==> config.mk <==
export PLATFORM = asap7
export DESIGN_NAME = mc_control_unit_flat
export DESIGN_NICKNAME = d
export VERILOG_FILES = /design/src/rtl/cpu_types_pkg.sv /design/src/rtl/mc_control_unit_if.sv /design/src/rtl/mc_decode.sv /design/src/rtl/mc_control_unit.sv /design/src/flat_wrapper.sv
export SDC_FILE = /design/constraint.sdc
export NUM_CORES = 1
export LEC_CHECK = 0
export BUFFER_PORTS_ARGS = -buffer_cell BUFx2_ASAP7_75t_R
export CELL_PAD_IN_SITES_DETAIL_PLACEMENT = 1
export CELL_PAD_IN_SITES_GLOBAL_PLACEMENT = 2
export CORE_UTILIZATION = 33
export CORNER = TC
export DETAILED_ROUTE_END_ITERATION = 12
export PLACE_DENSITY = 0.92
export SYNTH_ARGS = -nofsm -noshare
export SYNTH_HDL_FRONTEND = slang
export SYNTH_SLANG_ARGS = --single-unit
==> constraint.sdc <==
# times in ps, capacitances in fF
create_clock -name CLK -period 460 [get_ports CLK]
set_clock_uncertainty 5 [all_clocks]
set_input_delay 92 -clock CLK [delete_from_list [all_inputs] [get_ports CLK]]
set_output_delay 92 -clock CLK [all_outputs]
set_load 2 [all_outputs]
==> src/rtl/cpu_types_pkg.sv <==
// cpu_types_pkg: shared opcode/funct/ALU encodings, multicycle FSM states and static control bundle
package cpu_types_pkg;
  typedef enum logic [5:0] {
    OP_RTYPE = 6'h00, OP_J = 6'h02, OP_JAL = 6'h03, OP_BEQ = 6'h04, OP_BNE = 6'h05,
    OP_ADDI = 6'h08, OP_ADDIU = 6'h09, OP_SLTI = 6'h0A, OP_SLTIU = 6'h0B, OP_ANDI = 6'h0C,
    OP_ORI = 6'h0D, OP_XORI = 6'h0E, OP_LUI = 6'h0F, OP_LW = 6'h23, OP_SW = 6'h2B, OP_HALT = 6'h3F
  } opcode_t;
  typedef enum logic [5:0] {
    F_SLL = 6'h00, F_SRL = 6'h02, F_JR = 6'h08, F_ADD = 6'h20, F_ADDU = 6'h21, F_SUB = 6'h22,
    F_SUBU = 6'h23, F_AND = 6'h24, F_OR = 6'h25, F_XOR = 6'h26, F_NOR = 6'h27, F_SLT = 6'h2A, F_SLTU = 6'h2B
  } funct_t;
  typedef enum logic [3:0] {
    ALU_SLL, ALU_SRL, ALU_ADD, ALU_SUB, ALU_AND, ALU_OR, ALU_XOR, ALU_NOR, ALU_SLT, ALU_SLTU
  } aluop_t;
  typedef enum logic [2:0] {IDLE, FETCH, DECODE, EXEC, MEM, WB, HALTED} mc_state_t;
  typedef enum logic [2:0] {CL_ALU, CL_BR, CL_MEM, CL_JMP, CL_HALT} iclass_t;
  localparam logic [1:0] RD_RT = 2'b00, RD_RD = 2'b01, RD_RA = 2'b10;
  localparam logic [1:0] SRC_REG = 2'b00, SRC_SHAMT = 2'b01, SRC_IMM = 2'b10;
  localparam logic [1:0] JS_NPC = 2'b00, JS_BR = 2'b01, JS_JR = 2'b10, JS_J = 2'b11;
  typedef struct packed {
    logic [1:0] regdest;
    logic [1:0] alusrc;
    logic [1:0] jumpsel;
    logic       extop;
    logic       memtoreg;
    logic       lui;
    logic       jal;
    aluop_t     aluop;
    iclass_t    cls;
  } ctl_t;
endpackage

==> src/rtl/mc_control_unit_if.sv <==
// mc_control_unit_if: memory handshake (instr/ihit/dhit/zero in) and datapath control/status bundle; master = control unit, slave = memory/datapath
interface mc_control_unit_if import cpu_types_pkg::*; #(parameter int CNT_W = 32);
  logic [31:0]      instr;
  logic             ihit, dhit, zero;
  logic             iREN, dREN, dWEN, IRWrite, PCWrite, RegWrite;
  logic [1:0]       RegDest, ALUSrc, JumpSel;
  logic             ExtOP, MemtoReg, LUI, JAL;
  aluop_t           ALUOP;
  logic [4:0]       Rs, Rt, Rd;
  logic [31:0]      shamt;
  logic [15:0]      Imm;
  logic             halt, illegal, timeout;
  logic [CNT_W-1:0] retired;
  modport master (
    input  instr, ihit, dhit, zero,
    output iREN, dREN, dWEN, IRWrite, PCWrite, RegWrite, RegDest, ALUSrc, JumpSel, ExtOP,
           MemtoReg, LUI, JAL, ALUOP, Rs, Rt, Rd, shamt, Imm, halt, illegal, timeout, retired
  );
  modport slave (
    output instr, ihit, dhit, zero,
    input  iREN, dREN, dWEN, IRWrite, PCWrite, RegWrite, RegDest, ALUSrc, JumpSel, ExtOP,
           MemtoReg, LUI, JAL, ALUOP, Rs, Rt, Rd, shamt, Imm, halt, illegal, timeout, retired
  );
endinterface

==> src/rtl/mc_decode.sv <==
// mc_decode: combinational opcode/funct -> static controls, instruction class and valid flag (i_op, i_fn in; o_ctl, o_valid out)
module mc_decode import cpu_types_pkg::*; #(
  parameter bit IMM_SIGNED_SLTIU = 1'b1
) (
  input  logic [5:0] i_op,
  input  logic [5:0] i_fn,
  output ctl_t       o_ctl,
  output logic       o_valid
);
  always_comb begin
    o_ctl = '0;
    o_ctl.aluop = ALU_ADD;
    o_valid = 1'b1;
    o_ctl.regdest = i_op == OP_RTYPE ? RD_RD : RD_RT;
    o_ctl.alusrc = i_op == OP_RTYPE ? SRC_REG : SRC_IMM;
    case (i_op)
      OP_RTYPE:
        case (i_fn)
          F_SLL: begin o_ctl.aluop = ALU_SLL; o_ctl.alusrc = SRC_SHAMT; end
          F_SRL: begin o_ctl.aluop = ALU_SRL; o_ctl.alusrc = SRC_SHAMT; end
          F_ADD, F_ADDU: o_ctl.aluop = ALU_ADD;
          F_SUB, F_SUBU: o_ctl.aluop = ALU_SUB;
          F_AND: o_ctl.aluop = ALU_AND;
          F_OR: o_ctl.aluop = ALU_OR;
          F_XOR: o_ctl.aluop = ALU_XOR;
          F_NOR: o_ctl.aluop = ALU_NOR;
          F_SLT: o_ctl.aluop = ALU_SLT;
          F_SLTU: o_ctl.aluop = ALU_SLTU;
          F_JR: begin o_ctl.cls = CL_JMP; o_ctl.jumpsel = JS_JR; end
          default: o_valid = 1'b0;
        endcase
      OP_J: begin o_ctl.cls = CL_JMP; o_ctl.jumpsel = JS_J; end
      OP_JAL: begin o_ctl.cls = CL_JMP; o_ctl.jumpsel = JS_J; o_ctl.jal = 1'b1; o_ctl.regdest = RD_RA; end
      OP_BEQ, OP_BNE: begin o_ctl.cls = CL_BR; o_ctl.jumpsel = JS_BR; o_ctl.alusrc = SRC_REG; o_ctl.aluop = ALU_SUB; o_ctl.extop = 1'b1; end
      OP_ADDI, OP_ADDIU: o_ctl.extop = 1'b1;
      OP_SLTI: begin o_ctl.aluop = ALU_SLT; o_ctl.extop = 1'b1; end
      OP_SLTIU: begin o_ctl.aluop = ALU_SLTU; o_ctl.extop = IMM_SIGNED_SLTIU; end
      OP_ANDI: o_ctl.aluop = ALU_AND;
      OP_ORI: o_ctl.aluop = ALU_OR;
      OP_XORI: o_ctl.aluop = ALU_XOR;
      OP_LUI: o_ctl.lui = 1'b1;
      OP_LW: begin o_ctl.cls = CL_MEM; o_ctl.memtoreg = 1'b1; o_ctl.extop = 1'b1; end
      OP_SW: begin o_ctl.cls = CL_MEM; o_ctl.extop = 1'b1; end
      OP_HALT: o_ctl.cls = CL_HALT;
      default: o_valid = 1'b0;
    endcase
    if (!o_valid) o_ctl = '0;
  end
endmodule

==> src/rtl/mc_control_unit.sv <==
// mc_control_unit: multicycle FETCH/DECODE/EXEC/MEM/WB sequencer with IR, wait timeout and retired counter (CLK, nRST, bus: mc_control_unit_if.master)
module mc_control_unit import cpu_types_pkg::*; #(
  parameter int WAIT_MAX = 64,
  parameter int CNT_W = 32,
  parameter bit IMM_SIGNED_SLTIU = 1'b1
) (
  input logic CLK,
  input logic nRST,
  mc_control_unit_if.master bus
);
  localparam int WW = $clog2(WAIT_MAX + 2);
  localparam logic [WW-1:0] WLIM = WW'(WAIT_MAX > 0 ? WAIT_MAX - 1 : 0);
  mc_state_t        r_state;
  logic [31:0]      r_ir;
  logic [WW-1:0]    r_wait;
  logic [CNT_W-1:0] r_retired;
  logic             r_timeout;
  ctl_t             w_ctl;
  logic             w_valid, w_act, w_hit, w_to, w_last, w_taken;
  mc_decode #(.IMM_SIGNED_SLTIU(IMM_SIGNED_SLTIU)) u_dec (
    .i_op(r_ir[31:26]), .i_fn(r_ir[5:0]), .o_ctl(w_ctl), .o_valid(w_valid)
  );
  always_comb begin
    w_act = r_state inside {DECODE, EXEC, MEM, WB};
    w_hit = (r_state == FETCH && bus.ihit) || (r_state == MEM && bus.dhit);
    // the cycle that would bring wait_cnt up to WAIT_MAX times out, unless a hit lands in it
    w_to = WAIT_MAX > 0 && r_state inside {FETCH, MEM} && !w_hit && r_wait == WLIM;
    // BEQ/BNE differ only in opcode bit 0
    w_taken = bus.zero ^ r_ir[26];
    w_last = (r_state == DECODE && (!w_valid || w_ctl.cls == CL_JMP)) ||
             (r_state == EXEC && w_ctl.cls == CL_BR) ||
             (r_state == MEM && bus.dhit && !w_ctl.memtoreg) || r_state == WB;
    bus.iREN = r_state == FETCH;
    bus.IRWrite = r_state == FETCH && bus.ihit;
    bus.dREN = r_state == MEM && w_ctl.memtoreg;
    bus.dWEN = r_state == MEM && !w_ctl.memtoreg;
    bus.PCWrite = w_last;
    bus.RegWrite = r_state == WB || (r_state == DECODE && w_valid && w_ctl.jal);
    bus.illegal = r_state == DECODE && !w_valid;
    bus.RegDest = w_act ? w_ctl.regdest : 2'b00;
    bus.ALUSrc = w_act ? w_ctl.alusrc : 2'b00;
    bus.ExtOP = w_act && w_ctl.extop;
    bus.MemtoReg = w_act && w_ctl.memtoreg;
    bus.LUI = w_act && w_ctl.lui;
    bus.JAL = w_act && w_ctl.jal;
    bus.ALUOP = w_act ? w_ctl.aluop : ALU_SLL;
    bus.JumpSel = !w_act ? JS_NPC : (r_state == EXEC && w_ctl.cls == CL_BR) ? (w_taken ? JS_BR : JS_NPC) : w_ctl.jumpsel;
    bus.Rs = r_ir[25:21];
    bus.Rt = r_ir[20:16];
    bus.Rd = r_ir[15:11];
    bus.shamt = {27'b0, r_ir[10:6]};
    bus.Imm = r_ir[15:0];
    bus.halt = r_state == HALTED;
    bus.timeout = r_timeout;
    bus.retired = r_retired;
  end
  always_ff @(posedge CLK or negedge nRST) begin
    if (!nRST) begin
      r_state <= IDLE;
      r_ir <= '0;
      r_wait <= '0;
      r_retired <= '0;
      r_timeout <= 1'b0;
    end else begin
      r_wait <= (r_state inside {FETCH, MEM} && !w_hit) ? r_wait + 1'b1 : '0;
      r_retired <= r_retired + CNT_W'(w_last);
      if (w_to) r_timeout <= 1'b1;
      if (bus.IRWrite) r_ir <= bus.instr;
      case (r_state)
        IDLE: r_state <= FETCH;
        FETCH: r_state <= bus.ihit ? DECODE : w_to ? HALTED : FETCH;
        DECODE: r_state <= (!w_valid || w_ctl.cls == CL_JMP) ? FETCH : w_ctl.cls == CL_HALT ? HALTED : EXEC;
        EXEC: r_state <= w_ctl.cls == CL_BR ? FETCH : w_ctl.cls == CL_MEM ? MEM : WB;
        MEM: r_state <= bus.dhit ? (w_ctl.memtoreg ? WB : FETCH) : w_to ? HALTED : MEM;
        WB: r_state <= FETCH;
        default: r_state <= HALTED;
      endcase
    end
  end
endmodule

==> src/flat_wrapper.sv <==
// flat-port wrapper written by rule: the top's interface ports become plain ports
module mc_control_unit_flat import cpu_types_pkg::*;
#(
  parameter int WAIT_MAX = 64,
  parameter int CNT_W = 32,
  parameter bit IMM_SIGNED_SLTIU = 1'b1
)
  (CLK, nRST, bus_instr, bus_ihit, bus_dhit, bus_zero, bus_iREN, bus_dREN, bus_dWEN, bus_IRWrite, bus_PCWrite, bus_RegWrite, bus_RegDest, bus_ALUSrc, bus_JumpSel, bus_ExtOP, bus_MemtoReg, bus_LUI, bus_JAL, bus_ALUOP, bus_Rs, bus_Rt, bus_Rd, bus_shamt, bus_Imm, bus_halt, bus_illegal, bus_timeout, bus_retired);
  mc_control_unit_if #(.CNT_W(CNT_W)) bus_i ();
  input logic CLK;
  input logic nRST;
  input wire logic [$bits(bus_i.instr)-1:0] bus_instr;
  input wire logic [$bits(bus_i.ihit)-1:0] bus_ihit;
  input wire logic [$bits(bus_i.dhit)-1:0] bus_dhit;
  input wire logic [$bits(bus_i.zero)-1:0] bus_zero;
  output wire logic [$bits(bus_i.iREN)-1:0] bus_iREN;
  output wire logic [$bits(bus_i.dREN)-1:0] bus_dREN;
  output wire logic [$bits(bus_i.dWEN)-1:0] bus_dWEN;
  output wire logic [$bits(bus_i.IRWrite)-1:0] bus_IRWrite;
  output wire logic [$bits(bus_i.PCWrite)-1:0] bus_PCWrite;
  output wire logic [$bits(bus_i.RegWrite)-1:0] bus_RegWrite;
  output wire logic [$bits(bus_i.RegDest)-1:0] bus_RegDest;
  output wire logic [$bits(bus_i.ALUSrc)-1:0] bus_ALUSrc;
  output wire logic [$bits(bus_i.JumpSel)-1:0] bus_JumpSel;
  output wire logic [$bits(bus_i.ExtOP)-1:0] bus_ExtOP;
  output wire logic [$bits(bus_i.MemtoReg)-1:0] bus_MemtoReg;
  output wire logic [$bits(bus_i.LUI)-1:0] bus_LUI;
  output wire logic [$bits(bus_i.JAL)-1:0] bus_JAL;
  output wire logic [$bits(bus_i.ALUOP)-1:0] bus_ALUOP;
  output wire logic [$bits(bus_i.Rs)-1:0] bus_Rs;
  output wire logic [$bits(bus_i.Rt)-1:0] bus_Rt;
  output wire logic [$bits(bus_i.Rd)-1:0] bus_Rd;
  output wire logic [$bits(bus_i.shamt)-1:0] bus_shamt;
  output wire logic [$bits(bus_i.Imm)-1:0] bus_Imm;
  output wire logic [$bits(bus_i.halt)-1:0] bus_halt;
  output wire logic [$bits(bus_i.illegal)-1:0] bus_illegal;
  output wire logic [$bits(bus_i.timeout)-1:0] bus_timeout;
  output wire logic [$bits(bus_i.retired)-1:0] bus_retired;
  assign bus_i.instr = bus_instr;
  assign bus_i.ihit = bus_ihit;
  assign bus_i.dhit = bus_dhit;
  assign bus_i.zero = bus_zero;
  assign bus_iREN = bus_i.iREN;
  assign bus_dREN = bus_i.dREN;
  assign bus_dWEN = bus_i.dWEN;
  assign bus_IRWrite = bus_i.IRWrite;
  assign bus_PCWrite = bus_i.PCWrite;
  assign bus_RegWrite = bus_i.RegWrite;
  assign bus_RegDest = bus_i.RegDest;
  assign bus_ALUSrc = bus_i.ALUSrc;
  assign bus_JumpSel = bus_i.JumpSel;
  assign bus_ExtOP = bus_i.ExtOP;
  assign bus_MemtoReg = bus_i.MemtoReg;
  assign bus_LUI = bus_i.LUI;
  assign bus_JAL = bus_i.JAL;
  assign bus_ALUOP = bus_i.ALUOP;
  assign bus_Rs = bus_i.Rs;
  assign bus_Rt = bus_i.Rt;
  assign bus_Rd = bus_i.Rd;
  assign bus_shamt = bus_i.shamt;
  assign bus_Imm = bus_i.Imm;
  assign bus_halt = bus_i.halt;
  assign bus_illegal = bus_i.illegal;
  assign bus_timeout = bus_i.timeout;
  assign bus_retired = bus_i.retired;
  mc_control_unit #(.WAIT_MAX(WAIT_MAX), .CNT_W(CNT_W), .IMM_SIGNED_SLTIU(IMM_SIGNED_SLTIU)) u_core (.CLK(CLK), .nRST(nRST), .bus(bus_i));
endmodule
==> asap7_excerpts/config.mk <==
# Excerpt of asap7/config.mk
# The design's config.mk overrides what is set with ?=.
export DONT_USE_CELLS          = *x1p*_ASAP7* *xp*_ASAP7*
export DONT_USE_CELLS          += SDF* ICG*
export IO_PLACER_H             ?= M4
export IO_PLACER_V             ?= M5
export PLACE_DENSITY ?= 0.60
export MIN_ROUTING_LAYER       ?= M2
export MIN_CLK_ROUTING_LAYER   ?= M4
export MAX_ROUTING_LAYER       ?= M7
==> asap7_excerpts/tech.lef <==
# Excerpt of asap7/lef/asap7_tech_1x_201209.lef
LAYER M2
  TYPE ROUTING ;
  DIRECTION HORIZONTAL ;
  WIDTH 0.018 ;
  PITCH 0.045 0.036 ;
END M2
LAYER M3
  TYPE ROUTING ;
  DIRECTION VERTICAL ;
  PITCH 0.036 ;
  WIDTH 0.018 ;
END M3
LAYER M4
  TYPE ROUTING ;
  DIRECTION HORIZONTAL ;
  PITCH 0.048 ;
  WIDTH 0.024 ;
END M4
LAYER M5
  TYPE ROUTING ;
  DIRECTION VERTICAL ;
  PITCH 0.048 ;
  WIDTH 0.024 ;
END M5
LAYER M6
  TYPE ROUTING ;
  DIRECTION HORIZONTAL ;
  PITCH 0.064 ;
  WIDTH 0.032 ;
END M6
LAYER M7
  TYPE ROUTING ;
  DIRECTION VERTICAL ;
  PITCH 0.064 ;
  WIDTH 0.032 ;
  TYPE ROUTING ;
  DIRECTION VERTICAL ;
END M7
# Excerpt of asap7/lef/asap7sc7p5t_28_R_1x_220121a.lef
SITE asap7sc7p5t
  CLASS CORE ;
  SIZE 0.054 BY 0.270 ;
END asap7sc7p5t
==> asap7_excerpts/setRC.tcl <==
# Excerpt of asap7/setRC.tcl
# Resistance in kohm and capacitance in fF, per um of wire. Final timing uses extracted values instead.
set_layer_rc -layer M2 -resistance 4.62311E-02 -capacitance 1.84542E-01
set_layer_rc -layer M3 -resistance 3.63251E-02 -capacitance 1.53955E-01
set_layer_rc -layer M4 -resistance 2.03083E-02 -capacitance 1.89434E-01
set_layer_rc -layer M5 -resistance 1.93005E-02 -capacitance 1.71593E-01
set_layer_rc -layer M6 -resistance 1.18619E-02 -capacitance 1.76146E-01
set_layer_rc -layer M7 -resistance 1.25311E-02 -capacitance 1.47030E-01
set_wire_rc -signal -resistance 3.23151E-02 -capacitance 1.73323E-01
set_wire_rc -clock -resistance 5.13971E-02 -capacitance 1.44549E-01
==> asap7_excerpts/cells.lib <==
/* An excerpt, not the whole library; the values are those that the flow read. Cells: for some kinds
   of gate, the type with the most instances after synthesis of the first run. Some cells of the
   worst setup path after synthesis of the first run are included. Delay tables are given for some
   arcs of that path, cut to the rows and columns near its slews and loads. Further tables are
   examples, with their first few index points only. Units and nominal conditions, the same in each
   file, are given once. Everything else is left out. */
/* asap7/lib/NLDM/asap7sc7p5t_AO_RVT_TT_nldm_211120.lib.gz */
library (asap7sc7p5t_AO_RVT_TT_nldm_211120) {
  delay_model : table_lookup;
  capacitive_load_unit (1,ff);
  leakage_power_unit : "1pW";
  time_unit : "1ps";
  voltage_unit : "1V";
  input_threshold_pct_fall : 50;
  input_threshold_pct_rise : 50;
  nom_temperature : 25;
  nom_voltage : 0.7;
  output_threshold_pct_fall : 50;
  output_threshold_pct_rise : 50;
  slew_lower_threshold_pct_fall : 10;
  slew_lower_threshold_pct_rise : 10;
  slew_upper_threshold_pct_fall : 90;
  slew_upper_threshold_pct_rise : 90;
  operating_conditions (PVT_0P7V_25C) {
    process : 1;
    temperature : 25;
    voltage : 0.7;
  }
  cell (AO21x1_ASAP7_75t_R) {
    area : 0.08748;
    leakage_power () {
      value : 121.333;
    }
    pin (Y) {
      direction : output;
      function : "(A1 * A2) + (B)";
      max_capacitance : 46.08;
    }
    pin (A1) {
      direction : input;
      capacitance : 0.556025;
      rise_capacitance : 0.556025;
      fall_capacitance : 0.547479;
    }
    pin (A2) {
      direction : input;
      capacitance : 0.57002;
      rise_capacitance : 0.57002;
      fall_capacitance : 0.56961;
    }
    pin (B) {
      direction : input;
      capacitance : 0.570737;
      rise_capacitance : 0.56451;
      fall_capacitance : 0.570737;
    }
  }
}
/* asap7/lib/NLDM/asap7sc7p5t_INVBUF_RVT_TT_nldm_220122.lib.gz */
library (asap7sc7p5t_INVBUF_RVT_TT_nldm_211120) {
  lu_table_template (delay_template_7x7_x1) {
    variable_1 : input_net_transition;
    variable_2 : total_output_net_capacitance;
  }
  cell (BUFx2_ASAP7_75t_R) {
    area : 0.0729;
    leakage_power () {
      value : 136.426;
    }
    pin (Y) {
      direction : output;
      function : "A";
      max_capacitance : 92.16;
    }
    pin (A) {
      direction : input;
      capacitance : 0.534279;
      rise_capacitance : 0.534279;
      fall_capacitance : 0.53423;
    }
  }
  cell (BUFx3_ASAP7_75t_R) {
    area : 0.08748;
    pin (Y) {
      direction : output;
      function : "A";
      max_capacitance : 92.16;
      timing () {
        related_pin : "A";
        timing_sense : positive_unate;
        timing_type : combinational;
        cell_fall (delay_template_7x7_x1) {
          index_1 ("5, 10, 20");
          index_2 ("2.88, 5.76, 11.52, 23.04");
          values ( \
            "18.8667, 22.6254, 29.2754, 41.9648", \
            "20.5664, 24.3236, 30.9962, 43.6936", \
            "24.2364, 27.9728, 34.4761, 47.1618" \
          );
        }
      }
    }
    pin (A) {
      direction : input;
      capacitance : 0.62959;
      rise_capacitance : 0.62959;
      fall_capacitance : 0.629566;
    }
  }
  cell (INVx1_ASAP7_75t_R) {
    area : 0.04374;
    leakage_power () {
      value : 51.1588;
    }
    pin (Y) {
      direction : output;
      function : "!A";
      max_capacitance : 46.08;
      timing () {
        related_pin : "A";
        timing_sense : negative_unate;
        timing_type : combinational;
        cell_rise (delay_template_7x7_x1) {
          index_1 ("20, 40, 80");
          index_2 ("1.44, 2.88");
          values ( \
            "15.2686, 21.1646", \
            "20.6986, 28.2361", \
            "28.1233, 38.7407" \
          );
        }
      }
    }
    pin (A) {
      direction : input;
      capacitance : 0.619928;
      rise_capacitance : 0.619928;
      fall_capacitance : 0.619647;
    }
  }
}
/* asap7/lib/NLDM/asap7sc7p5t_SEQ_RVT_TT_nldm_220123.lib */
library (asap7sc7p5t_SEQ_RVT_TT_nldm_220123) {
  lu_table_template (delay_template_7x7) {
    variable_1 : input_net_transition;
    variable_2 : total_output_net_capacitance;
  }
  power_lut_template (passive_power_template_7x1) {
    variable_1 : input_transition_time;
  }
  cell (DFFASRHQNx1_ASAP7_75t_R) {
    area : 0.37908;
    leakage_power () {
      value : 288.555;
    }
    pin (QN) {
      direction : output;
      function : "IQN";
      max_capacitance : 46.08;
      timing () {
        related_pin : "CLK";
        timing_sense : non_unate;
        timing_type : rising_edge;
        cell_fall (delay_template_7x7) {
          index_1 ("5, 10");
          index_2 ("2.88, 5.76");
          values ( \
            "67.2161, 80.6453", \
            "68.9454, 82.3745" \
          );
        }
      }
    }
    pin (CLK) {
      direction : input;
      capacitance : 0.462899;
      rise_capacitance : 0.462899;
      fall_capacitance : 0.461096;
      internal_power () {
        when : "(!D * !RESETN * !SETN * !QN)";
        rise_power (passive_power_template_7x1) {
          index_1 ("5, 10");
          values ( \
            "0.267014, 0.264108" \
          );
        }
      }
    }
    pin (D) {
      direction : input;
      capacitance : 0.561679;
      rise_capacitance : 0.561679;
      fall_capacitance : 0.558755;
    }
    pin (RESETN) {
      direction : input;
      capacitance : 0.73979;
      rise_capacitance : 0.73979;
      fall_capacitance : 0.737324;
    }
    pin (SETN) {
      direction : input;
      capacitance : 1.07945;
      rise_capacitance : 1.07724;
      fall_capacitance : 1.07945;
    }
    ff (IQN,IQNN) {
      clear : "!SETN";
      clocked_on : "CLK";
      next_state : "!D";
      preset : "!RESETN";
    }
  }
}
/* asap7/lib/NLDM/asap7sc7p5t_SIMPLE_RVT_TT_nldm_211120.lib.gz */
library (asap7sc7p5t_SIMPLE_RVT_TT_nldm_211120) {
  lu_table_template (delay_template_7x7_x1) {
    variable_1 : input_net_transition;
    variable_2 : total_output_net_capacitance;
  }
  cell (AND3x1_ASAP7_75t_R) {
    area : 0.08748;
    leakage_power () {
      value : 100.76;
    }
    pin (Y) {
      direction : output;
      function : "(A * B * C)";
      max_capacitance : 46.08;
    }
    pin (A) {
      direction : input;
      capacitance : 0.589755;
      rise_capacitance : 0.589102;
      fall_capacitance : 0.589755;
    }
    pin (B) {
      direction : input;
      capacitance : 0.553015;
      rise_capacitance : 0.553015;
      fall_capacitance : 0.541101;
    }
    pin (C) {
      direction : input;
      capacitance : 0.55229;
      rise_capacitance : 0.55229;
      fall_capacitance : 0.539277;
    }
  }
  cell (AND4x1_ASAP7_75t_R) {
    area : 0.10206;
    pin (Y) {
      direction : output;
      function : "(A * B * C * D)";
      max_capacitance : 46.08;
      timing () {
        related_pin : "C";
        timing_sense : positive_unate;
        timing_type : combinational;
        cell_fall (delay_template_7x7_x1) {
          index_1 ("10, 20");
          index_2 ("2.88, 5.76, 11.52");
          values ( \
            "24.949, 34.4125, 53.1423", \
            "28.4402, 37.9153, 56.6586" \
          );
        }
      }
    }
    pin (A) {
      direction : input;
      capacitance : 0.59462;
      rise_capacitance : 0.593463;
      fall_capacitance : 0.59462;
    }
    pin (B) {
      direction : input;
      capacitance : 0.552521;
      rise_capacitance : 0.552521;
      fall_capacitance : 0.541169;
    }
    pin (C) {
      direction : input;
      capacitance : 0.549304;
      rise_capacitance : 0.549304;
      fall_capacitance : 0.53609;
    }
    pin (D) {
      direction : input;
      capacitance : 0.567779;
      rise_capacitance : 0.567779;
      fall_capacitance : 0.554802;
    }
  }
}
## Yosys cells after proc, flatten, opt, wreduce, memory -nomap -nowiden

Cells that the tools add are included.

| storage, ports and cells | value |
|---|---|
| bits in registers | 75 |
| output and inout port bits | 118 |
| word-level logic and storage cells | 120 |

| operators by class | value |
|---|---|
| add/sub/neg operators | 2 |
| equal/unequal tests | 38 |
| muxes and demuxes | 35 |
| bitwise logic cells | 1 |
| reductions and logical operators | 39 |

Operators by type and width:

| operator | count |
|---|---|
| == test 6 bit, second input constant | 13 |
| == test 6 x 4 -> 1 bit, second input constant | 9 |
| one-hot mux 4 bit (9 select lines) | 1 |
| adder 32 x 1 -> 32 bit | 1 |
| one-hot mux 3 bit (5 select lines) | 2 |
| one-hot mux 4 bit (7 select lines) | 1 |
| 2-to-1 mux 3 bit | 7 |
| 2-to-1 mux 2 bit | 10 |
| == test 6 x 2 -> 1 bit, second input constant | 3 |
| 2-to-1 mux 17 bit | 1 |
| logical AND 1 bit | 16 |
| OR reduction 15 bit | 1 |
| OR reduction 13 bit | 1 |
| == test 3 x 2 -> 1 bit, second input constant | 4 |
| == test 3 bit, second input constant | 4 |
| == test 6 x 3 -> 1 bit, second input constant | 2 |
| zero test 6 bit | 2 |
| OR reduction 2 bit | 6 |
| 2-to-1 mux 1 bit | 8 |
| OR reduction 8 bit | 1 |
| adder 7 x 1 -> 7 bit, second input constant | 1 |
| == test 7 x 6 -> 1 bit, second input constant | 1 |
| 2-to-1 mux 7 bit | 1 |
| == test 3 x 1 -> 1 bit, second input constant | 2 |
| other kinds (10) | 17 |

## Logic depth before layout (Yosys ltp)

Gate-level depths: netlist of the first run.

| logic depth | value |
|---|---|
| depth after elaboration | 12 |
| gate-level depth with buffers | 9 |
| depth with buffers taken out | 7 |

## Cells and area by module

A second synthesis of the first run with hierarchy kept.

| unflattened totals | value |
|---|---|
| cell total of the unflattened synthesis | 538 |
| area, all modules | 68.788 µm² |

By module, submodules not included:

| module | times used | cells each | area each (µm²) | sequential area each (µm²) |
|---|---|---|---|---|
| mc_control_unit | 1 | 454 | 61.076 | 28.431 |
| mc_decode | 1 | 84 | 7.713 | 0.000 |

## Worst setup path after synthesis of the first run

Ideal clock, no wire load.

| timing path | value |
|---|---|
| path kind | register to output |
| from | register u_core.r_ir[30] |
| to | output bus_PCWrite |
| arrival time | 301.5 ps |
| path slack | 61.5 ps |
| stages on the path, launching flop included | 8 |
| path buffers | 1 |
| path through | DFFASRHQNx1 > AND2x2 > AND4x1 > AND2x2 > OR4x1 > AO21x2 > BUFx3 > INVx1 |

| on the way | value |
|---|---|
| word-level cells in the longest chain between the ends | 10 |
| elaborated cells on any way between the ends | 35 |
| classes of those cells | eq/ne (17); mux (4); reduce/logical (14) |

RTL lines:

| element | line | source |
|---|---|---|
| from (decl) | mc_control_unit.sv:14 | `logic [31:0] r_ir;` |
| from (signal assigned) | mc_control_unit.sv:68 | `if (bus.IRWrite) r_ir <= bus.instr;` |
| == test 6 bit, or another cell as far along | mc_decode.sv:16 | `case (i_op)` |
| OR reduction 15 bit (no source line) / OR reduction 2 bit (equally long branches) | -- |  |
| one-hot mux 1 bit (2 select lines) / one-hot mux 3 bit (5 select lines) (equally long branches) | mc_decode.sv:16 |  |
| 2-to-1 mux 17 bit | mc_decode.sv:47 | `if (!o_valid) o_ctl = '0;` |
| == test 3 x 2 -> 1 bit | mc_control_unit.sv:30 | `w_last = (r_state == DECODE && (!w_valid \|\| w_ctl.cls == CL_JMP)) \|\|` |
| logical OR 1 bit | mc_control_unit.sv:30 |  |
| logical AND 1 bit | mc_control_unit.sv:30 |  |
| logical OR 1 bit | mc_control_unit.sv:30 |  |
| logical OR 1 bit (*) | mc_control_unit.sv:31 | `(r_state == EXEC && w_ctl.cls == CL_BR) \|\|` |
| logical OR 1 bit (*) | mc_control_unit.sv:32 | `(r_state == MEM && bus.dhit && !w_ctl.memtoreg) \|\| r_state == WB;` |
| to (decl) | flat_wrapper.sv:20 | `output wire logic [$bits(bus_i.PCWrite)-1:0] bus_PCWrite;` |

Mark *: on every way between the ends. The rest lies on a longest branch, timed or not.

## Final worst setup path of the first run

| timing path | value |
|---|---|
| from | register u_core.r_ir[1] |
| to | output bus_ALUOP[1] |

| on the way | value |
|---|---|
| word-level cells in the longest chain between the ends | 6 |
| elaborated cells on any way between the ends | 21 |
| classes of those cells | eq/ne (12); mux (6); reduce/logical (3) |

RTL lines:

| element | line | source |
|---|---|---|
| == test 6 bit, or another cell as far along | mc_decode.sv:18 | `case (i_fn)` |
| OR reduction 2 bit / OR reduction 13 bit (equally long branches) | -- |  |
| one-hot mux 4 bit (9 select lines) / 2-to-1 mux 1 bit (equally long branches) | mc_decode.sv:18 |  |
| one-hot mux 4 bit (7 select lines) / one-hot mux 1 bit (2 select lines) (equally long branches) | mc_decode.sv:16 |  |
| 2-to-1 mux 17 bit (*) | mc_decode.sv:47 |  |
| 2-to-1 mux 4 bit (*) | mc_control_unit.sv:46 | `bus.ALUOP = w_act ? w_ctl.aluop : ALU_SLL;` |
| to (decl) | flat_wrapper.sv:29 | `output wire logic [$bits(bus_i.ALUOP)-1:0] bus_ALUOP;` |

Marks and branches as above.

## The excerpt's cells in the synthesized netlist of the first run

Instances and area:

| library cell | count | area (µm²) |
|---|---|---|
| BUFx2 | 79 | 5.759 |
| DFFASRHQNx1 | 75 | 28.431 |
| INVx1 | 75 | 3.280 |
| AND3x1 | 46 | 4.024 |
| AO21x1 | 36 | 3.149 |
| AND4x1 | 10 | 1.021 |
| BUFx3 | 4 | 0.350 |
| types not in the excerpt (24) | 176 | 19.858 |
| total | 501 | 65.872 |

## Cell delays on the worst setup path before layout of the first run

Ideal clock, no wire load.

| launch | value |
|---|---|
| path kind | register to output |
| launch clock arrival | 0.0 ps |

Arc by arc:

| library cell | timing arc | edges | input transition (ps) | load (fF) | arc delay (ps) | arrival at the output (ps) |
|---|---|---|---|---|---|---|
| DFFASRHQNx1 | CLK to QN | rise to fall | 0.0 | 4.72 | 74.1 | 74.1 |
| AND2x2 | A to Y | fall to fall | 49.8 | 4.17 | 40.2 | 114.2 |
| AND4x1 | C to Y | fall to fall | 19.7 | 3.02 | 28.8 | 143.0 |
| AND2x2 | A to Y | fall to fall | 23.3 | 0.55 | 24.6 | 167.6 |
| OR4x1 | C to Y | fall to fall | 7.4 | 3.20 | 48.4 | 216.0 |
| AO21x2 | A1 to Y | fall to fall | 30.7 | 3.90 | 37.8 | 253.8 |
| BUFx3 | A to Y | fall to fall | 19.7 | 7.44 | 29.7 | 283.6 |
| INVx1 | A to Y | fall to rise | 21.2 | 2.00 | 17.9 | 301.5 |

| at the end point | value |
|---|---|
| arrival time | 301.5 ps |
| data required time | 363.0 ps |
| path slack | 61.5 ps |

==> summary.md, run 1 <==
| Metric | Value |
|---|---|
| Status | `completed` |
| Largest net degree at the start of global routing | `43` |
| R2R depth | `9` |
| Hold-fix buffers, CTS | `0` |
| Unrepaired setup endpoints after global routing | `true` |
| Gr usage total | `7.45%` |
| Yosys reg bits | `between 70 and 80` |
| CP Launch Point | `u_core.r_ir[1]$_DFFE_PN0P_` |
| M4 WL | `197 um` |
| Die area | `260 um^2` |
| Initial Utilization | `between 30% and 40%` |
| CTS tree | `built` |
| Pint | `507 uW` |
| Sequential-to-total area share from yosys stat | `a little over two fifths` |
| CP Capture Type | `output port` |
| Routability cong. | `about 0.56` |
| Vias in the first global route | `about 5,100` |
| Root buf cell | `BUFx4` |
| Placement Setup Slack | `roughly 37 ps` |
| Max_cap viols | `0` |
| Flop-to-flop setup slack | `a little over 40 ps` |
| M2 Wirelength | `573 um` |
| Nets | `720` |
| Placed wire-length estimate | `1.23 mm` |
| WHS | `38.7 ps` |
| Setup crit end | `bus_ALUOP[1]` |
| Max Buffers Root-to-Sink | `2` |
| Final WS setup | `between 6 and 7 ps` |
| Worst hold-check path type | `input pin to asynchronous set/reset pin` |
| Iter 0 DRT Violations | `138` |
| Comb pwr share | `55.4%` |
| Max FO, Critical Path | `5` |
| DRT Pass-1 Iters | `4` |
| PwrDens | `11,000 nW/um^2` |
| Multi-input gate area | `approximately 28 um^2` |
| Core area | `198 um^2` |
| Total gr overflow | `0` |
| Worst skew pair latency | `64 ps` |
| Synth Cell Area | `65.9 um^2` |
| Flop pwr share | `30.0%` |
| Net switching power | `379 uW` |
| Commonest non-fill, non-tap cell in the layout | `BUFx2` |
| Synth Instances | `between 500 and 600` |
| Worst setup SP type | `register` |
| Register Area | `~28 um^2` |
| Leakage power | `0.0599 uW` |
| Crit path kind | `register to output port` |
| Setup Total Neg Slack | `0 ps` |
| DRC violations left | `0` |
| Maximum VDD drop | `0.00202 V` |
| Fillers | `1,305` |
| Std-Cell Rows | `52` |
| Final Setup Violations | `0` |
| Crit-path cells | `AO21x1 -> AO222x2 -> AND2x2 -> OR4x1 -> AND2x2 -> AND2x2 -> BUFx2` |
| Yosys warns | `1` |
| Clock power frac | `14.6%` |
| CP peak stage delay | `76 ps` |
| # IOs | `roughly 160` |
| TritonCTS buffer count | `9` |
| Worst r2r src | `u_core.r_ir[1]$_DFFE_PN0P_` |
| Die W | `16.1 um` |
| Required time of the critical path | `~360 ps` |
| GR Util M2 | `15.8%` |
| Crit share post-route | `between 90% and 100%` |
| Most used cell, CP | `AND2x2` |
| Crit path DAT | `357 ps` |
| Grt M4 use | `3.41%` |
| H-tree level count | `3` |
| R2r endpoint | `u_core.bus.retired[13]$_DFF_PN0_` |
| Clock Pin Slew Worst Setup and Hold Paths | `26 ps` |
| Routed via count | `around 5,000` |
| Antenna-violating nets left | `0` |
| Clk sinks | `75` |
| Via density | `6.39` |
| Sw frac | `42.8%` |
| Diodes inserted | `0` |
| Buffers on Ports | `around 130` |
| Die Y | `16.1 um` |
| WL/cell | `2.02 um` |
| Final hold violations | `0` |
| Syn Area/Cell | `0.131 um^2` |
| Fin. max-slew vios | `0` |
| Tightest Pin Transition | `173 ps` |
| WL final | `roughly 1.6 mm` |
| M3 routed WL | `767 um` |
| First-pass GRT wire length | `2.54 mm` |
| Busiest grt layer | `M2` |
| Synth-to-Final Area Change | `22.7%` |
| Worst path slowest cell | `DFFASRHQNx1` |
| F_max | `approximately 2.2 GHz` |
| Most frequent cells in the layout | `BUFx2 (124), DFFASRHQNx1 (75), TIEHIx1 (75)` |
| Relative slew slack | `45.8%` |
| Routing usage on M3 | `14.7%` |
| Yosys cell types | `31` |
| Period minus WS final | `around 450 ps` |
| Share of layout cells above drive strength 1 | `33.4%` |
[critical path: cells and delay by family (launching register included)]
| family | cells | cell delay (ps) |
|---|---|---|
| buf+inv | 1 | 21 |
| flops | 1 | 76 |
| simple gates | 4 | 124 |
| compound gates | 2 | 71 |
[through the flow]
stage | cell area, um^2 | total power, uW | utilization [%] | cells
CTS | 80.4 | 881 | 40.6 | 790
global route | 80.8 | 923 | 40.8 | 792
finish | 80.8 | 887 | 40.8 | 792
detailed placement | 77.5 | 726 | 39.2 | 761
floorplan | 70.2 | 648 | - | 601
global placement | 77.5 | 718 | 39.2 | 761
[state kept, by name (all words and copies together), names as in the netlist]
signal              flops
u_core.bus.timeout      1
u_core.r_state          3
u_core.r_ir            32
u_core.bus.retired     32
u_core.r_wait           7
[area by class of cell]
cell class,instances,area share (%)
clock buffer,11,1.61
multi-input combinational,263,34.4
sequential,75,35.2
tie,102,5.52
clock inverter,5,0.523
tap,104,3.75
timing repair buffer,155,14.8
inverter,77,4.22
[how the worst min path moves through the flow]
stage | from | endpoint | slack [ps] | depth (start not counted)
2_1_floorplan | u_core.bus.timeout$_DFFE_PN0P_ | u_core.bus.timeout$_DFFE_PN0P_ | 49 | 1
6_report | nRST | u_core.bus.retired[31]$_DFF_PN0_ | 39 | 1
3_5_place_dp | u_core.bus.timeout$_DFFE_PN0P_ | u_core.bus.timeout$_DFFE_PN0P_ | 52 | 1
5_1_grt | nRST | u_core.bus.retired[31]$_DFF_PN0_ | 43 | 1
4_1_cts | nRST | u_core.bus.retired[1]$_DFF_PN0_ | 44 | 1
3_3_place_gp | u_core.bus.timeout$_DFFE_PN0P_ | u_core.bus.timeout$_DFFE_PN0P_ | 51 | 1
[power by group through the flow]
| stage | clock network, uW | registers, uW | logic, uW |
|---|---|---|---|
| 2_1_floorplan | 0 | 270 | 378 |
| 3_5_place_dp | 0 | 276 | 450 |
| 6_report | 129 | 266 | 491 |
| 4_1_cts | 132 | 265 | 484 |
| 3_3_place_gp | 0 | 274 | 444 |
| 5_1_grt | 138 | 269 | 515 |
[synth_stat cells]
cell type | n | area, um^2
AO21x2 | 1 | 0.102
XOR2x2 | 3 | 0.481
XNOR2x2 | 7 | 1.12
NAND2x1 | 10 | 0.875
AO21x1 | 36 | 3.15
OAI21x1 | 7 | 0.816
OR5x1 | 18 | 2.10
DFFASRHQNx1 | 75 | 28.4
AND2x2 | 22 | 1.92
NOR2x1 | 9 | 0.787
AO32x1 | 8 | 0.933
BUFx2 | 79 | 5.76
INVx2 | 2 | 0.117
OA211x2 | 3 | 0.350
AND4x1 | 10 | 1.02
AOI21x1 | 3 | 0.350
OA21x2 | 6 | 0.612
AO221x1 | 1 | 0.146
OR2x2 | 10 | 0.875
BUFx6f | 1 | 0.146
INVx1 | 75 | 3.28
BUFx3 | 4 | 0.350
AND3x1 | 46 | 4.02
OR3x1 | 16 | 1.40
TIELOx1 | 1 | 0.0437
TIEHIx1 | 1 | 0.0437
AO222x2 | 1 | 0.175
OR4x1 | 21 | 2.14
AO33x2 | 1 | 0.146
AOI22x1 | 1 | 0.146
XNOR2x1 | 23 | 4.02
[routing by layer]
layer  up-vias  share of wire, %
M1        1845                 -
M2        2773                36
M3         368                48
M4          78                12
M5           0               3.9
M6           0                 0
M7           -                 0
[cell families after synthesis]
| family | synth area share [%] |
|---|---|
| AND/OR/NAND/NOR | 23.0 |
| buffers and inverters | 14.7 |
| flip-flops | 43.2 |
| AO/OA/AOI/OAI | 10.5 |
| XOR/XNOR | 8.54 |
| other | 0.133 |
[repair_timing]
item | 4_1_cts | 5_1_grt
gates cloned | 0 | 0
pin swaps | 4 | 5
gates resized for setup | 1 | 7
setup endpoints to repair | 5 | 6
setup buffers | 13 | 2
Power figures use the tool's default switching activity.
==> run 2: changes to the inputs <==
==> constraint.sdc (replaced) <==
# times in ps, capacitances in fF
create_clock -name CLK -period 423 [get_ports CLK]
set_clock_uncertainty 5 [all_clocks]
set_input_delay 84.6 -clock CLK [delete_from_list [all_inputs] [get_ports CLK]]
set_output_delay 84.6 -clock CLK [all_outputs]
set_load 2 [all_outputs]
==> run 2 against run 1 <==
The flow now finishes with violations (setup timing). Die area stayed put. First-iteration DRC count increased by 8.0%. Count of clock-buffer cells in the layout rose by 2. Combinational power grew 12%. Largest power group unchanged.
==> summary.md, run 2 (synthesized netlist as in run 1, its figures left out) <==
| Metric | Value |
|---|---|
| Relative slew slack | `42.4% (-3.4 points)` |
| Antenna-violating nets left | `0 (unchanged)` |
| Required time of the critical path | `333 ps (-30 ps)` |
| Placed wire-length estimate | `1.24 mm (+0.82%)` |
| Leakage power | `0.0622 uW (+3.8%)` |
| Unrepaired setup endpoints after global routing | `true` |
| Most frequent cells in the layout | `BUFx2 (118), DFFASRHQNx1 (75), TIEHIx1 (75)` |
| CP Capture Type | `output port` |
| R2R depth | `10 (+1)` |
| Worst setup SP type | `register` |
| Nets | `724 (+0.56%)` |
| Die W | `16.1 um (unchanged)` |
| Clk sinks | `75 (unchanged)` |
| Crit path DAT | `351 ps (-6 ps)` |
| Hold path depth | `3` |
| Clock Pin Slew Worst Setup and Hold Paths | `28 ps (+2 ps)` |
| WL/cell | `2.03 um (+0.18%)` |
| Via density | `6.41 (+0.32%)` |
| Share of layout cells above drive strength 1 | `34.0% (+0.53 points)` |
| Final WS setup | `-17.4 ps (-23.4 ps)` |
| Largest net degree at the start of global routing | `41 (-4.7%)` |
| Die area | `260 um^2 (unchanged)` |
| M2 Wirelength | `585 um (+2.1%)` |
| Final cell count without fillers | `796 (+0.51%)` |
| M3 routed WL | `770 um (+0.39%)` |
| # IOs | `155 (unchanged)` |
| Worst hold-check path type | `input pin to register` |
| Maximum VDD drop | `0.00281 V (+39%)` |
| Max_cap viols | `0 (unchanged)` |
| Max FO, Critical Path | `6 (+1)` |
| Buffers on Ports | `127 (unchanged)` |
| Synth-to-Final Area Change | `24.2%` |
| Period minus WS final | `440 ps` |
| Max Buffers Root-to-Sink | `2 (unchanged)` |
| Final core occ | `41.3% (+0.51 points)` |
| Crit share post-route | `104%` |
| Register Area | `28.4 um^2 (unchanged)` |
| Fillers | `1,270 (-2.7%)` |
| Std-Cell Rows | `52 (unchanged)` |
| M4 WL | `198 um (+0.51%)` |
| Final hold violations | `0 (unchanged)` |
| Gr usage total | `7.52% (+0.067 points)` |
| Tightest Pin Transition | `184 ps (+10.9 ps)` |
| Routability cong. | `0.575 (+3.2%)` |
| Initial Utilization | `33.3% (unchanged)` |
| Routed via count | `5,106 (+0.83%)` |
| F_max | `2.27 GHz` |
| Fin. max-slew vios | `0 (unchanged)` |
| H-tree level count | `3 (unchanged)` |
| Area after DPL | `77.9 um^2 (+0.45%)` |
| Iter 0 DRT Violations | `149 (+8.0%)` |
| DP Cell Count | `765 (+0.53%)` |
| Commonest non-fill, non-tap cell in the layout | `BUFx2` |
| Failing checks | `setup timing` |
| PwrDens | `12,100 nW/um^2 (+11%)` |
| Flop-to-flop setup slack | `12 ps (-28 ps)` |
| Hold-fix buffers, CTS | `0 (unchanged)` |
| Root buf cell | `BUFx4` |
| Vias in the first global route | `4,991 (-2.1%)` |
| Status | `finished with violations` |
| Final Setup Violations | `6 (+6)` |
| CTS tree | `built` |
| First-pass GRT wire length | `2.54 mm (about the same)` |
| TritonCTS buffer count | `9 (unchanged)` |
| Die Y | `16.1 um (unchanged)` |
| Post-route cell area | `81.8 um^2 (+1.2%)` |
| Diodes inserted | `0 (unchanged)` |
| Crit path kind | `register to output port` |
| Total gr overflow | `0 (unchanged)` |
| DRC violations left | `0 (unchanged)` |
| DRT Pass-1 Iters | `4 (unchanged)` |
| Worst skew pair latency | `65 ps (about the same)` |
| WL final | `1.61 mm (+0.69%)` |
| Core area | `198 um^2 (unchanged)` |
| Multi-input gate area | `27.9 um^2 (+0.26%)` |
[run 2: cell count changes in the layout (fill, tap and decap cells not counted), sizes merged]
cell and delta:
BUF +6, INV -2
[run 2: report_power, final]
part	total (uW)	switching (uW)	internal, uW
clock	157	79.1	78.2
combinational	550	299	251
sequential	287	38.4	248
[run 2: layout make-up]
class | instances | share of cell area, %
Clock buffer | 13 | 2.05
Clock inverter | 3 | 0.392
Inverter | 77 | 4.22
Multi-Input combinational cell | 263 | 34.1
Sequential cell | 75 | 34.7
Tap cell | 104 | 3.71
Tie cell | 102 | 5.45
Timing Repair Buffer | 159 | 15.3
[run 2: path summary, 6_finish.rpt]
check                                               start                          endpoint
setup / recovery               u_core.r_ir[5]$_DFFE_PN0P_                           bus_LUI
hold / removal                              bus_instr[20]       u_core.r_ir[20]$_DFFE_PN0P_
setup reg to reg               u_core.r_ir[5]$_DFFE_PN0P_   u_core.bus.retired[4]$_DFF_PN0_
hold reg to reg            u_core.bus.timeout$_DFFE_PN0P_    u_core.bus.timeout$_DFFE_PN0P_
max in group asynchronous                            nRST       u_core.r_ir[25]$_DFFE_PN0P_
min in group asynchronous                            nRST  u_core.bus.retired[31]$_DFF_PN0_
[run 2: metrics by stage]
step | setup WS, ps | setup TNS [ps] | total power, uW | hold slack (ps)
final | -17.4 | -87.1 | 994 | 43.0
after global routing | -27.9 | -170 | 1030 | 39.6
after CTS | -17.3 | -80.5 | 988 | 42.1
after detailed placement | 22.7 | 0 | 795 | 51.8
after global placement | 27.4 | 0 | 787 | 51.2
after floorplan | 31.9 | 0 | 705 | 48.7
[run 2: critical path: stages, from the launching register on]
cell and delay, ps:
DFFASRHQNx1 63, BUFx3 26, NOR2x1 14, AO222x2 41, AND2x2 20, OR4x1 53, AND2x4 31, AND4x1 19
BUFx3 20
[run 2: layer usage]
metal	vias up	share of wire (%)	track usage, %
M7	-	0	0
M6	0	0	0
M5	0	3.6	2.34
M4	74	12	3.68
M3	353	48	14.9
M2	2827	36	16.0
M1	1852	-	-
[run 2: what timing repair did]
action	4_1_cts	5_1_grt
endpoints found under the setup margin	10	10
setup buffers	14	1
gates cloned	0	0
resized for setup	11	9
pin swaps	11	5
==> run 3: changes to the inputs <==
--- a/config.mk
+++ b/config.mk
@@ -5,13 +5,14 @@
 export SDC_FILE = /design/constraint.sdc
 export NUM_CORES = 1
 export LEC_CHECK = 0
+export ABC_AREA = 1
 export BUFFER_PORTS_ARGS = -buffer_cell BUFx2_ASAP7_75t_R
 export CELL_PAD_IN_SITES_DETAIL_PLACEMENT = 1
 export CELL_PAD_IN_SITES_GLOBAL_PLACEMENT = 2
-export CORE_UTILIZATION = 33
+export CORE_UTILIZATION = 34
 export CORNER = TC
 export DETAILED_ROUTE_END_ITERATION = 12
-export PLACE_DENSITY = 0.92
+export PLACE_DENSITY = 0.93
 export SYNTH_ARGS = -nofsm -noshare
 export SYNTH_HDL_FRONTEND = slang
 export SYNTH_SLANG_ARGS = --single-unit
==> run 3 against run 2 <==
The flow still finishes with violations (setup timing). Area after synthesis up 11%. Count of clock-buffer cells in the layout increased by 1. Sequential power decreased by 57%. Register-to-register slack improved by 2 ps. Critical endpoint unchanged. Largest cell class is now multi-input combinational cells. Largest power group is now the clock network.
==> summary.md, run 3 <==
| Metric | Value |
|---|---|
| Final hold violations | `0 (unchanged)` |
| Failing checks | `setup timing` |
| Relative slew slack | `38.2% (-4.3 points)` |
| Final WS setup | `-4.51 ps (+12.9 ps)` |
| Placed wire-length estimate | `1.35 mm (+8.6%)` |
| Clock Pin Slew Worst Setup and Hold Paths | `24 ps (-4 ps)` |
| Net switching power | `85.2 uW (-80%)` |
| Tightest Pin Transition | `198 ps (+13.7 ps)` |
| Die W | `16.7 um (+3.5%)` |
| Flop pwr share | `43.5% (+15 points)` |
| Sw frac | `30.1% (-12 points)` |
| Buffers on Ports | `127 (unchanged)` |
| DRT Pass-1 Iters | `6 (+2)` |
| Pint | `198 uW (-66%)` |
| Most frequent cell after synthesis | `INVx1` |
| Comb pwr share | `7.2% (-48 points)` |
| Die Y | `16.7 um (+3.5%)` |
| Status | `finished with violations` |
| Worst setup SP type | `register` |
| Flop-to-flop setup slack | `15 ps (+2 ps)` |
| Leading area contributor after synthesis | `DFFASRHQNx1` |
| Synth-to-Final Area Change | `24.6%` |
| Worst r2r src | `u_core.r_ir[30]$_DFFE_PN0P_` |
| Hold Path Sink | `u_core.r_ir[30]$_DFFE_PN0P_` |
| CP peak stage delay | `79 ps (+16 ps)` |
| Root buf cell | `BUFx4` |
| Multi-input gate area | `34.6 um^2 (+24%)` |
| Most frequent cells in the layout | `BUFx2 (122), INVx1 (103), DFFASRHQNx1 (75), TIEHIx1 (75), AND3x1 (61)` |
| Max_cap viols | `0 (unchanged)` |
| Diodes inserted | `0 (unchanged)` |
| Worst skew pair latency | `64 ps (about the same)` |
| Syn Area/Cell | `0.124 um^2 (-5.5%)` |
| Via density | `6.09 (-5.1%)` |
| Worst path slowest cell | `DFFASRHQNx1` |
| Yosys warns | `1 (unchanged)` |
| Fin. max-slew vios | `0 (unchanged)` |
| Prevailing post-synth register cell | `DFFASRHQNx1` |
| Register Area | `28.4 um^2 (unchanged)` |
| Crit path DAT | `338 ps (-13 ps)` |
| Final Setup Violations | `5 (-1)` |
| Leakage power | `0.0821 uW (+32%)` |
| Fillers | `1,430 (+13%)` |
| Vias in the first global route | `5,401 (+8.2%)` |
| Synth top area cells | `DFFASRHQNx1 (39%), BUFx2 (7.5%), AND3x1 (7.4%)` |
| Gr usage total | `7.48% (-0.035 points)` |
| Maximum VDD drop | `0.00144 V (-49%)` |
| Total gr overflow | `0 (unchanged)` |
| PwrDens | `3100 nW/um^2 (-74%)` |
| Largest net degree at the start of global routing | `40 (-2.4%)` |
| Share of layout cells above drive strength 1 | `33.6% (-0.38 points)` |
| Period minus WS final | `428 ps (-12.9 ps)` |
| Std-Cell Rows | `54 (+3.8%)` |
| Synth Cell Area | `73.3 um^2 (+11%)` |
| Max FO, Critical Path | `6 (unchanged)` |
| Unrepaired setup endpoints after global routing | `true` |
| Clock power frac | `49.3% (+34 points)` |
| WL final | `1.71 mm (+6.1%)` |
| H-tree level count | `3 (unchanged)` |
| Synth Instances | `590 (+18%)` |
| Commonest non-fill, non-tap cell in the layout | `BUFx2` |
| Ys async rst share | `100% (unchanged)` |
| Iter 0 DRT Violations | `132 (-11%)` |
| First-pass GRT wire length | `2.70 mm (+6.3%)` |
| CP Capture Type | `output port` |
| Crit path kind | `register to output port` |
| Hold path depth | `2 (-1)` |
| Yosys cell types | `34 (+9.7%)` |
| Synth top area share | `38.8% (-4.4 points)` |
| Crit share post-route | `101% (-3.0 points)` |
| Setup Total Neg Slack | `-13.2 ps (+73.9 ps)` |
| Crit-path cells | `BUFx3 -> NOR2x1 -> OAI21x1 -> INVx1 -> NOR2x1 -> AOI21x1 -> OA21x2 -> AND3x1 -> BUFx3` |
| Routability cong. | `0.574 (-0.17%)` |
| Routed via count | `5,554 (+8.8%)` |
| WL/cell | `1.88 um (-7.4%)` |
| F_max | `2.34 GHz (+3.0%)` |
| CTS tree | `built` |
| Most frequent cells after synthesis | `INVx1 (105), BUFx2 (75), DFFASRHQNx1 (75)` |
| DRC violations left | `0 (unchanged)` |
| R2R depth | `12 (+2)` |
| Nets | `837 (+16%)` |
| Antenna-violating nets left | `0 (unchanged)` |
| Initial Utilization | `34.4% (+1.1 points)` |
| Placement Setup Slack | `18.2 ps (-4.50 ps)` |
| Final core occ | `42.8% (+1.5 points)` |
| Required time of the critical path | `333 ps (about the same)` |
| Core area | `213 um^2 (+7.8%)` |
| TritonCTS buffer count | `9 (unchanged)` |
| Die area | `278 um^2 (+7.0%)` |
| Sequential-to-total area share from yosys stat | `38.8% (-4.4 points)` |
| Hold-fix buffers, CTS | `0 (unchanged)` |
| R2r endpoint | `u_core.bus.retired[12]$_DFF_PN0_` |
| # IOs | `155 (unchanged)` |
| Yosys reg bits | `75 (unchanged)` |
| Hold_sp | `bus_instr[30]` |
| Worst hold-check path type | `input pin to register` |
| Clk sinks | `75 (unchanged)` |
| Max Buffers Root-to-Sink | `2 (unchanged)` |
## run 3: cell count changes after synthesis, moves of 19 or more
cell	before	now
NAND2x1	10	36
OR4x1	21	2
NOR2x1	9	43
XNOR2x1	23	0
INVx1	75	105
## run 3: per-stage QoR
| stage | std cells | area (um^2) | hold slack [ps] | total power (uW) |
|---|---|---|---|---|
| after global routing | 912 | 91.3 | 29.3 | 293 |
| final | 912 | 91.3 | 33.2 | 283 |
| after floorplan | 690 | 77.7 | 48.9 | 141 |
| after detailed placement | 854 | 85.1 | 50.3 | 147 |
| after global placement | 854 | 85.1 | 51.2 | 147 |
| after CTS | 907 | 90.6 | 32.4 | 285 |
## run 3: cell type report
class | instances | share of cell area [%]
tap | 108 | 3.45
timing repair buffer | 176 | 15.3
inverter | 111 | 5.46
sequential | 75 | 31.1
clock inverter | 1 | 0.0798
clock buffer | 14 | 1.77
tie | 102 | 4.88
multi-input combinational | 325 | 37.9
## run 3: power groups by stage
stage | logic, uW | clock network (uW) | registers [uW]
3_3_place_gp | 20.0 | 0 | 127
2_1_floorplan | 13.8 | 0 | 127
6_report | 20.4 | 139 | 123
4_1_cts | 20.2 | 142 | 123
5_1_grt | 22.0 | 148 | 123
3_5_place_dp | 20.2 | 0 | 127
## run 3: cell families after synthesis
kind of cell	count (synthesis)	share of synthesized area (%)
AO/OA/AOI/OAI	82	11.4
XOR/XNOR	23	5.03
buffers and inverters	188	14.5
flip-flops	75	38.8
other	2	0.119
AND/OR/NAND/NOR	220	30.2
## run 3: worst max path at each step
stage / start / endpoint / slack, ps / depth (start not counted)
floorplan: u_core.r_ir[30]$_DFFE_PN0P_ / u_core.bus.retired[12]$_DFF_PN0_ / 40 / 10
global placement: u_core.r_ir[30]$_DFFE_PN0P_ / u_core.bus.retired[14]$_DFF_PN0_ / 25 / 12
detailed placement: u_core.r_ir[30]$_DFFE_PN0P_ / u_core.bus.retired[14]$_DFF_PN0_ / 18 / 12
CTS: u_core.r_ir[29]$_DFFE_PN0P_ / bus_LUI / -4 / 9
global route: u_core.r_ir[3]$_DFFE_PN0P_ / bus_JumpSel[1] / -18 / 9
finish: u_core.r_ir[3]$_DFFE_PN0P_ / bus_LUI / -5 / 9
## run 3: what timing repair did
action / 4_1_cts / 5_1_grt
setup buffers: 39 / 5
resized for setup: 12 / 7
pin swaps: 22 / 8
setup endpoints to repair: 8 / 12
## run 3: metal layers
metal | vias to the layer above | track usage (%) | routed length [um]
M7 | - | 0 | 0
M4 | 73 | 4.33 | 207
M1 | 2121 | - | -
M3 | 317 | 14.7 | 832
M5 | 0 | 2.20 | 59
M2 | 3043 | 15.5 | 612
M6 | 0 | 0 | 0
## run 3: worst max-delay path, delay by kind of cell (launching register included)
kind                   cells  cell delay, ps
buffers and inverters      3              65
AOI/OAI and AO/OA          3              69
and+or+nand+nor            3              61
DFF                        1              79
